`config.mk`:
```
export PLATFORM = asap7
export DESIGN_NAME = ha_scheduler
export DESIGN_NICKNAME = d
export VERILOG_FILES = /design/src/rtl/ha_sched_pkg.sv /design/src/rtl/ha_scheduler_rr_arbiter2.sv /design/src/rtl/ha_scheduler.sv
export SDC_FILE = /design/constraint.sdc
export NUM_CORES = 1
export LEC_CHECK = 0
export BUFFER_PORTS_ARGS = -buffer_cell BUFx2_ASAP7_75t_R
export CAP_MARGIN = 40
export CORE_ASPECT_RATIO = 0.9
export CORE_MARGIN = 1
export CORE_UTILIZATION = 55
export CORNER = WC
export DETAILED_ROUTE_END_ITERATION = 8
export PLACE_DENSITY_LB_ADDON = 0.12
export SYNTH_ARGS = -nofsm -noshare
export SYNTH_HDL_FRONTEND = slang
export SYNTH_SLANG_ARGS = --single-unit
export TNS_END_PERCENT = 5
```
`constraint.sdc`:
```
# times in ps, capacitances in fF
create_clock -name clk -period 1090 [get_ports clk]
set_input_delay 272.5 -clock clk [delete_from_list [all_inputs] [get_ports clk]]
set_output_delay 272.5 -clock clk [all_outputs]
set_load 2 [all_outputs]
```
`src/rtl/ha_sched_pkg.sv`:
```
// Shared types and sizes for the HA scheduler.
// The watchdog feature is enabled by HA_SCHED_TIMEOUT_EN.
package ha_sched_pkg;

   localparam int N_W         = 4;
   localparam int SUM_W       = 19;
   localparam int TIMEOUT_DEF = 64;

   typedef enum logic [2:0] {
      IDLE,
      START,
      WAIT_LO,
      WAIT_HI,
      DONE
   } state_e;

endpackage

```
`src/rtl/ha_scheduler_rr_arbiter2.sv`:
```
// Two-way round-robin arbiter with an internal last-served pointer.
// The pointer moves only when the advance strobe accepts a grant.
module rr_arbiter2 (
   input  logic       clk,
   input  logic       reset,
   input  logic [1:0] req_i,
   input  logic       adv_i,
   output logic [1:0] gnt_o
);

   logic last_q;
   logic last_d;

   always_comb begin
      gnt_o = 2'b00;
      unique case (req_i)
         2'b01:   gnt_o = 2'b01;
         2'b10:   gnt_o = 2'b10;
         2'b11:   gnt_o = last_q ? 2'b01 : 2'b10;
         default: gnt_o = 2'b00;
      endcase
   end

   always_comb begin
      last_d = last_q;
      if (adv_i && (gnt_o != 2'b00))
         last_d = gnt_o[1];
   end

   // last_q=1 after reset so requester 0 wins the first tie.
   always_ff @(posedge clk) begin
      if (reset)
         last_q <= 1'b1;
      else
         last_q <= last_d;
   end

endmodule

```
`src/rtl/ha_scheduler.sv`:
```
// Shares one engine between two requesters, round-robin.
// HA_SCHED_TIMEOUT_EN adds a watchdog on the engine wait states.
module ha_scheduler
   import ha_sched_pkg::*;
#(
   parameter int TIMEOUT = TIMEOUT_DEF
) (
   input  logic             clk,
   input  logic             reset,
   input  logic [1:0]       req,
   input  logic [N_W-1:0]   n0,
   input  logic [N_W-1:0]   n1,
   output logic [1:0]       gnt,
   output logic [1:0]       rsp_valid,
   output logic [SUM_W-1:0] rsp_sum,
   output logic             rsp_err,
   output logic             eng_start,
   output logic [N_W-1:0]   eng_n,
   input  logic             eng_ready,
   input  logic [SUM_W-1:0] eng_sum
);

   state_e           state_q;
   state_e           state_d;
   logic [1:0]       gnt_q;
   logic [1:0]       gnt_d;
   logic [N_W-1:0]   eng_n_q;
   logic [N_W-1:0]   eng_n_d;
   logic [SUM_W-1:0] sum_q;
   logic [SUM_W-1:0] sum_d;
   logic             adv;
   logic [1:0]       arb_gnt;
   logic [N_W-1:0]   n_sel;

   rr_arbiter2 u_arb (
      .clk   (clk),
      .reset (reset),
      .req_i (req),
      .adv_i (adv),
      .gnt_o (arb_gnt)
   );

   assign n_sel = arb_gnt[1] ? n1 : n0;

`ifdef HA_SCHED_TIMEOUT_EN
   localparam int CNT_W = $clog2(TIMEOUT + 1);

   logic [CNT_W-1:0] cnt_q;
   logic [CNT_W-1:0] cnt_d;
   logic             err_q;
   logic             err_d;
`endif

   always_comb begin
      state_d = state_q;
      gnt_d   = gnt_q;
      eng_n_d = eng_n_q;
      sum_d   = sum_q;
      adv     = 1'b0;
      unique case (state_q)
         IDLE: begin
            if ((req != 2'b00) && eng_ready) begin
               adv     = 1'b1;
               gnt_d   = arb_gnt;
               eng_n_d = n_sel;
               sum_d   = '0;
               // A zero-term job never touches the engine.
               state_d = (n_sel == '0) ? DONE : START;
            end
         end
         START:   state_d = WAIT_LO;
         WAIT_LO: begin
            if (!eng_ready)
               state_d = WAIT_HI;
         end
         WAIT_HI: begin
            if (eng_ready) begin
               sum_d   = eng_sum;
               state_d = DONE;
            end
         end
         DONE: begin
            gnt_d   = 2'b00;
            state_d = IDLE;
         end
         default: state_d = IDLE;
      endcase
`ifdef HA_SCHED_TIMEOUT_EN
      cnt_d = cnt_q;
      err_d = err_q;
      if (adv)
         err_d = 1'b0;
      if (state_q == IDLE)
         cnt_d = '0;
      // Watchdog wins over a same-cycle engine completion.
      if ((state_q == WAIT_LO) || (state_q == WAIT_HI)) begin
         cnt_d = cnt_q + 1'b1;
         if (cnt_q == CNT_W'(TIMEOUT - 1)) begin
            sum_d   = '0;
            err_d   = 1'b1;
            state_d = DONE;
         end
      end
`endif
   end

   always_ff @(posedge clk) begin
      if (reset) begin
         state_q <= IDLE;
         gnt_q   <= 2'b00;
         eng_n_q <= '0;
         sum_q   <= '0;
`ifdef HA_SCHED_TIMEOUT_EN
         cnt_q   <= '0;
         err_q   <= 1'b0;
`endif
      end else begin
         state_q <= state_d;
         gnt_q   <= gnt_d;
         eng_n_q <= eng_n_d;
         sum_q   <= sum_d;
`ifdef HA_SCHED_TIMEOUT_EN
         cnt_q   <= cnt_d;
         err_q   <= err_d;
`endif
      end
   end

   always_comb begin
      eng_start = 1'b0;
      rsp_valid = 2'b00;
      unique case (state_q)
         START:   eng_start = 1'b1;
         DONE:    rsp_valid = gnt_q;
         default: ;
      endcase
   end

   assign gnt     = gnt_q;
   assign eng_n   = eng_n_q;
   assign rsp_sum = sum_q;

`ifdef HA_SCHED_TIMEOUT_EN
   assign rsp_err = err_q;
`else
   // TIMEOUT only matters when the watchdog is built in.
   logic unused_timeout;
   assign unused_timeout = (TIMEOUT != 0);
   assign rsp_err        = 1'b0;
`endif

endmodule

```
==> flow_metrics.env, run 1 <==
export IMPL_status="finished, final reports clean"
export IMPL_floorplan_rows=22
export IMPL_regArea_um2=8.46
export IMPL_clkTransAtPathRegs_ps=40
export IMPL_m3_wirelength_um=186
export IMPL_fin_crit_ps=606
export IMPL_cts_hold_buffers=0
export IMPL_synthesis_area_um2=22.2
export IMPL_finalClockSkew_ps=5.36
export IMPL_timing_slew_headroom_pct=22.9
export IMPL_nNetsFinal=269
export IMPL_fin_cells=281
export IMPL_first_global_vias=1653
export IMPL_grt_first_pass_wirelength_um=681
export IMPL_finalPower_w=0.0000707
export IMPL_routed_wl_m4_um=51
export IMPL_timing_reg2reg_setup_slack_ps=548
export IMPL_post_cts_resize_count=0
export IMPL_final_hold_worst_slack_ps=114
export IMPL_synth_adder_area_share_pct=0
export IMPL_synth_comb_area_leader="simple AND/OR/NAND/NOR gates"
export IMPL_cts_root_buffer_cell="BUFx2_ASAP7_75t_R"
export IMPL_path_category_of_the_worst_min_delay_check="flop to flop"
export IMPL_routed_wirelength_um=420
export IMPL_tightest_slew_ps=247
export IMPL_worstPathMaxFanout=8
export IMPL_drc=0
export IMPL_place_gp_congestion=0.510
export IMPL_max_clock_freq_mhz=1650
export IMPL_post_drt_via_cell_ratio=6.02
export IMPL_report_final_hold_viol_count=0
export IMPL_setup_tns_ps=0
export IMPL_diodes=0
export IMPL_cts_inserted_buffers=5
export IMPL_critical_path_top_delay_family="flip-flops"
export IMPL_drt_m2_wl_um=152
export IMPL_synth_seq_cells=29
export IMPL_rsz0062_at_grt="no"
export IMPL_postCtsSetupRepairBufs=0
export IMPL_htree_levels=2
export IMPL_ys_seq_area_share_pct=38.1
export IMPL_final_antenna_net_count=0
export IMPL_critical_path_slowest_cell="DFFHQNx1_ASAP7_75t_R"
export IMPL_synth_compound_area_share_pct=18.9
export IMPL_ir_drop_mv=0.856
export IMPL_yosys_cell_types_count=27
export IMPL_critical_path_arrival_ps=334
export IMPL_slowest_delay_ps=123
export IMPL_wire_per_inst_um=1.49
export IMPL_drv_max_cap_violation_count=0
export IMPL_initial_utilization_pct=56.2
export IMPL_grt_start_max_net_pins=39
export IMPL_port_buffer_count=59
export IMPL_synthXorXnorAreaFrac_pct=0
export IMPL_slew_violations=0
export IMPL_vias=1691
export IMPL_fillCellCount=221
export IMPL_worstSkewPairLatency_ps=71
export IMPL_pwr_density_cell_mw_per_mm2=2650
export IMPL_drt_pre_antenna_iters=2
export IMPL_total_leakage_power_nw=365
export IMPL_setup_viol_count_final=0
export IMPL_timing_critical_path_from_type="flop"
export IMPL_final_hpwl_dp_um=321
export IMPL_placed_cells=274
export IMPL_synthSimpleGateAreaFrac_pct=28.8
export IMPL_clkSinkCount=29
export IMPL_globalRouteTotalUtil_pct=7.57
export IMPL_die_area_um2=69.8
export IMPL_path_cells="NAND2x1 > OR2x2 > NOR2x1 > BUFx2"
export IMPL_proportion_of_layout_cells_with_a_drive_suffix_above_1_pct=46.0
export IMPL_area_growth_synth_to_final_pct=20.2
export IMPL_syn_num_nets=217
export IMPL_multi_input_area_um2=10.6
export IMPL_synth_area_per_cell_um2=0.120
export IMPL_die_width_um=8.70
export IMPL_cts_path_max_buffers=2
export IMPL_critical_path_buf_inv_count=1
export IMPL_globalRouteOverflowTotal=0
export IMPL_tritoncts="built"
export IMPL_die_height_um=8.03
export IMPL_core_um2=39.5
export IMPL_synthesis_warnings=1
export IMPL_post_place_ws_ps=448
export IMPL_drt_iter0_drc=24
export IMPL_post_route_period_util_pct=55.6
export IMPL_synth_cells=185
export IMPL_post_route_worst_setup_slack_ps=484
export IMPL_timing_critical_path_to_type="output port"
export IMPL_io_pins=61
export IMPL_timing_setup_critical_path_class="flop to output port"
export IMPL_cp_required_ps=818
-- worst paths after layout --
| path | startpoint | end | cells after the start |
|---|---|---|---|
| hold reg to reg | state_q[2] | state_q[1] | 1 |
| setup / recovery | state_q[1] | rsp_valid[0] | 4 |
| hold / removal | state_q[2] | state_q[1] | 1 |
| setup reg to reg | state_q[1] | rsp_sum[6] | 5 |
-- synthesized netlist by cell type --
cell,n,share of area (%)
AND4x1_ASAP7_75t_R,1,0.46
NAND2x1_ASAP7_75t_R,3,1.2
BUFx6f_ASAP7_75t_R,2,1.3
AND2x4_ASAP7_75t_R,1,0.66
DFFHQNx1_ASAP7_75t_R,29,38
BUFx2_ASAP7_75t_R,9,3.0
NOR2x1_ASAP7_75t_R,23,9.1
AO21x1_ASAP7_75t_R,1,0.39
AO21x2_ASAP7_75t_R,1,0.46
AND3x1_ASAP7_75t_R,20,7.9
OA21x2_ASAP7_75t_R,21,9.7
BUFx3_ASAP7_75t_R,1,0.39
OA211x2_ASAP7_75t_R,5,2.6
AOI221x1_ASAP7_75t_R,1,0.92
AND2x2_ASAP7_75t_R,10,3.9
AOI211x1_ASAP7_75t_R,1,0.79
OR2x2_ASAP7_75t_R,2,0.79
AOI21x1_ASAP7_75t_R,1,0.53
TIELOx1_ASAP7_75t_R,1,0.20
OAI21x1_ASAP7_75t_R,2,1.1
INVx1_ASAP7_75t_R,31,6.1
AND3x2_ASAP7_75t_R,2,0.92
BUFx12f_ASAP7_75t_R,2,2.4
OAI22x1_ASAP7_75t_R,3,2.0
AO32x1_ASAP7_75t_R,1,0.53
BUFx8_ASAP7_75t_R,1,0.79
OR3x1_ASAP7_75t_R,10,3.9
-- state kept, by name (all words and copies together) (netlist names) --
register,count
u_arb.last_q,1
gnt,2
state_q,3
eng_n,4
rsp_sum,19
-- final cells by class --
| type | count | area share [%] |
|---|---|---|
| tie cells | 1 | 0.164 |
| inverters | 31 | 5.08 |
| multi-input cells | 109 | 39.7 |
| clock buffers | 7 | 2.08 |
| flip-flops and latches | 29 | 31.7 |
| well taps | 44 | 4.81 |
| repair buffers | 60 | 16.4 |
-- metrics by stage --
| stage | utilization, % | instance area, µm² |
|---|---|---|
| global placement | 66.2 | 26.1 |
| global route | 67.6 | 26.7 |
| floorplan | - | 22.2 |
| finish | 67.6 | 26.7 |
| detailed placement | 66.2 | 26.1 |
| CTS | 67.6 | 26.7 |
-- cell usage in the layout, fill, tap and decap left out --
cell type and n:
OAI22x1_ASAP7_75t_R 3, AND3x1_ASAP7_75t_R 20, AOI21x1_ASAP7_75t_R 1, TIELOx1_ASAP7_75t_R 1
OAI21x1_ASAP7_75t_R 2, AO21x1_ASAP7_75t_R 1, AOI211x1_ASAP7_75t_R 1, BUFx4f_ASAP7_75t_R 1
DFFHQNx1_ASAP7_75t_R 29, AO21x2_ASAP7_75t_R 1, AND4x1_ASAP7_75t_R 1, AND2x2_ASAP7_75t_R 10
OA21x2_ASAP7_75t_R 21, OR2x2_ASAP7_75t_R 2, AND3x2_ASAP7_75t_R 2, AND2x4_ASAP7_75t_R 1
OR3x1_ASAP7_75t_R 10, NOR2x1_ASAP7_75t_R 23, BUFx2_ASAP7_75t_R 66, AO32x1_ASAP7_75t_R 1
INVx1_ASAP7_75t_R 31, OA211x2_ASAP7_75t_R 5, AOI221x1_ASAP7_75t_R 1, NAND2x1_ASAP7_75t_R 3
-- metal layers --
layer,up-vias,part of all wire (%),global-route usage [%]
M7,-,0,0
M4,35,12,4.38
M3,115,44,13.5
M6,0,0,0
M1,693,-,-
M5,0,6.9,4.02
M2,848,36,15.6
-- report_power, final --
group          internal [W]  switching, W  leakage [nW]
sequential        0.0000295    0.00000273          75.5
clock            0.00000564    0.00000772          7.54
combinational     0.0000105     0.0000142           282
-- logic make-up (layout without fill, tap and decap cells) --
family	Yosys count	count (layout)
AO/OA/AOI/OAI	37	37
buffers and inverters	46	98
flip-flops	29	29
other	1	1
AND/OR/NAND/NOR	72	72
Power figures use the tool's default switching activity.
==> run 2: changes to the inputs <==
Settings changed: CORE_UTILIZATION 55 to 46.
Clock period 1090 ps to 534 ps, I/O delays scaled along.
==> run 2 against run 1 <==
Effect of this change:
- global-route usage decreased by 1.0 points
- utilization fell by 9.3 points
- sequential share of layout area shrank 0.97 points
- largest cell class unchanged
- flip-flop and latch count is the same
- clock skew up 2.0 ps
- critical path depth unchanged
- first-iteration DRC count fell by 25%
- critical endpoint unchanged
- power up 120%
- wire length did not move
- cell area rose by 3.2%
- worst hold slack lost 20 ps
==> flow_metrics.env, run 2 (synthesis gave the netlist of run 1 again) <==
export IMPL_status="finished, final reports clean"
export IMPL_timing_reg2reg_setup_slack_ps=126
export IMPL_total_leakage_power_nw=383
export IMPL_ff2ff_path_depth=6
export IMPL_globalRouteTotalUtil_pct=6.58
export IMPL_clkTransAtPathRegs_ps=42
export IMPL_area_growth_synth_to_final_pct=24.0
export IMPL_nNetsFinal=273
export IMPL_proportion_of_layout_cells_with_a_drive_suffix_above_1_pct=47.1
export IMPL_final_antenna_net_count=0
export IMPL_rsz0062_at_grt="no"
export IMPL_worstSkewPairLatency_ps=74
export IMPL_post_route_worst_setup_slack_ps=63.2
export IMPL_worstPathMaxFanout=8
export IMPL_postCtsSetupRepairBufs=0
export IMPL_finalClockSkew_ps=7.36
export IMPL_grt_first_pass_wirelength_um=678
export IMPL_drt_pre_antenna_iters=3
export IMPL_io_pins=61
export IMPL_tritoncts="built"
export IMPL_vias=1683
export IMPL_timing_setup_critical_path_class="flop to output port"
export IMPL_timing_slew_headroom_pct=63.8
export IMPL_timing_critical_path_from_type="flop"
export IMPL_clkPwrFrac_pct=24.1
export IMPL_globalRouteOverflowTotal=0
export IMPL_worstReg2RegStart="state_q[1]"
export IMPL_critical_path_arrival_ps=337
export IMPL_drt_iter0_drc=18
export IMPL_post_cts_resize_count=0
export IMPL_fillCellCount=287
export IMPL_fin_cells=290
export IMPL_final_hpwl_dp_um=323
export IMPL_timing_critical_path_to_type="output port"
export IMPL_routed_wirelength_um=420
export IMPL_placed_cells=282
export IMPL_drc=0
export IMPL_diodes=0
export IMPL_tightest_slew_ps=116
export IMPL_port_buffer_count=59
export IMPL_cts_inserted_buffers=5
export IMPL_cts_path_max_buffers=2
export IMPL_report_final_hold_viol_count=0
export IMPL_grt_start_max_net_pins=25
export IMPL_die_width_um=9.32
export IMPL_drv_max_cap_violation_count=0
export IMPL_cp_required_ps=401
export IMPL_swShare_pct=33.1
export IMPL_cts_root_buffer_cell="BUFx2_ASAP7_75t_R"
export IMPL_first_global_vias=1608
export IMPL_die_area_um2=80.1
export IMPL_rr_endpoint="rsp_sum[7]"
export IMPL_wire_per_inst_um=1.45
export IMPL_initial_utilization_pct=47.0
export IMPL_multi_input_area_um2=10.6
export IMPL_post_place_ws_ps=101
export IMPL_layout_cells_most_common_list="68 x BUFx2_ASAP7_75t_R, 31 x INVx1_ASAP7_75t_R, 29 x DFFHQNx1_ASAP7_75t_R"
export IMPL_hold_path_depth=3
export IMPL_post_drt_via_cell_ratio=5.80
export IMPL_post_route_period_util_pct=88.2
export IMPL_htree_levels=2
export IMPL_power_frac_seq_pct=41.5
export IMPL_floorplan_rows=24
export IMPL_core_um2=47.2
export IMPL_max_clock_freq_mhz=2120
export IMPL_share_comb_of_total_power_pct=34.4
export IMPL_setup_viol_count_final=0
export IMPL_clkSinkCount=29
export IMPL_slew_violations=0
export IMPL_pwr_density_cell_mw_per_mm2=5760
export IMPL_fin_crit_ps=471
export IMPL_cts_hold_buffers=0
export IMPL_commonest_non_fill_non_tap_cell_in_the_layout="BUFx2_ASAP7_75t_R"
export IMPL_regArea_um2=8.46
export IMPL_internal_power_w=0.000106
export IMPL_largest_register_ffs=19
export IMPL_ir_drop_mv=1.45
export IMPL_place_gp_congestion=0.501
export IMPL_crit_start="state_q[1]"
export IMPL_die_height_um=8.59
export IMPL_setup_tns_ps=0
export IMPL_switching_power_w=0.0000524
export IMPL_path_category_of_the_worst_min_delay_check="primary input to flop"
export IMPL_capturing_element_of_the_worst_setup_path="rsp_valid[0]"
run 2: cell count changes in the layout (fill, tap and decap cells not counted):
cell / before / now
BUFx4f_ASAP7_75t_R: 1 / 0
BUFx10_ASAP7_75t_R: 0 / 2
BUFx6f_ASAP7_75t_R: 0 / 2
BUFx2_ASAP7_75t_R: 66 / 68
run 2: per-stage QoR:
step	util (%)	power (W)	area, µm²	hold slack, ps
after global placement	56.5	0.000123	26.7	112
after detailed placement	56.5	0.000123	26.7	114
after floorplan	-	0.000120	22.2	107
after CTS	58.2	0.000159	27.5	91.6
final	58.2	0.000158	27.5	93.3
after global routing	58.2	0.000164	27.5	88.7
run 2: worst max-delay path: stages (launching register included):
cell and delay (ps):
DFFHQNx1_ASAP7_75t_R 123, NAND2x1_ASAP7_75t_R 43, OR2x2_ASAP7_75t_R 43, NOR2x1_ASAP7_75t_R 17
BUFx2_ASAP7_75t_R 37
run 2: area by class of cell:
type	instances	area share (%)
Clock buffer	8	3.07
Inverter	31	4.93
Tie cell	1	0.159
Timing Repair Buffer	64	17.5
Tap cell	48	5.09
Multi-Input combinational cell	109	38.5
Sequential cell	29	30.7
run 2: worst min-delay path by stage:
stage	start	end	slack (ps)
3_3_place_gp	state_q[2]	state_q[1]	112
2_1_floorplan	state_q[2]	state_q[1]	107
3_5_place_dp	gnt[0]	gnt[0]	114
4_1_cts	reset	state_q[0]	92
6_report	reset	state_q[0]	93
5_1_grt	reset	state_q[0]	89
run 2: metal layers:
metal  global-route usage, %  wire length [µm]  vias to the layer above
M1                         -                 -                      702
M3                      10.9               170                       93
M2                      14.5               177                      854
M6                         0                 0                        0
M5                      3.14                27                        0
M7                         0                 0                        -
M4                      4.09                44                       34
run 2: power by group through the flow:
stage          sequential, W  combinational, W   clock, W
2_1_floorplan      0.0000662         0.0000538          0
3_3_place_gp       0.0000679         0.0000548          0
3_5_place_dp       0.0000679         0.0000548          0
4_1_cts            0.0000657         0.0000549  0.0000386
5_1_grt            0.0000661         0.0000572  0.0000404
6_report           0.0000657         0.0000546  0.0000382
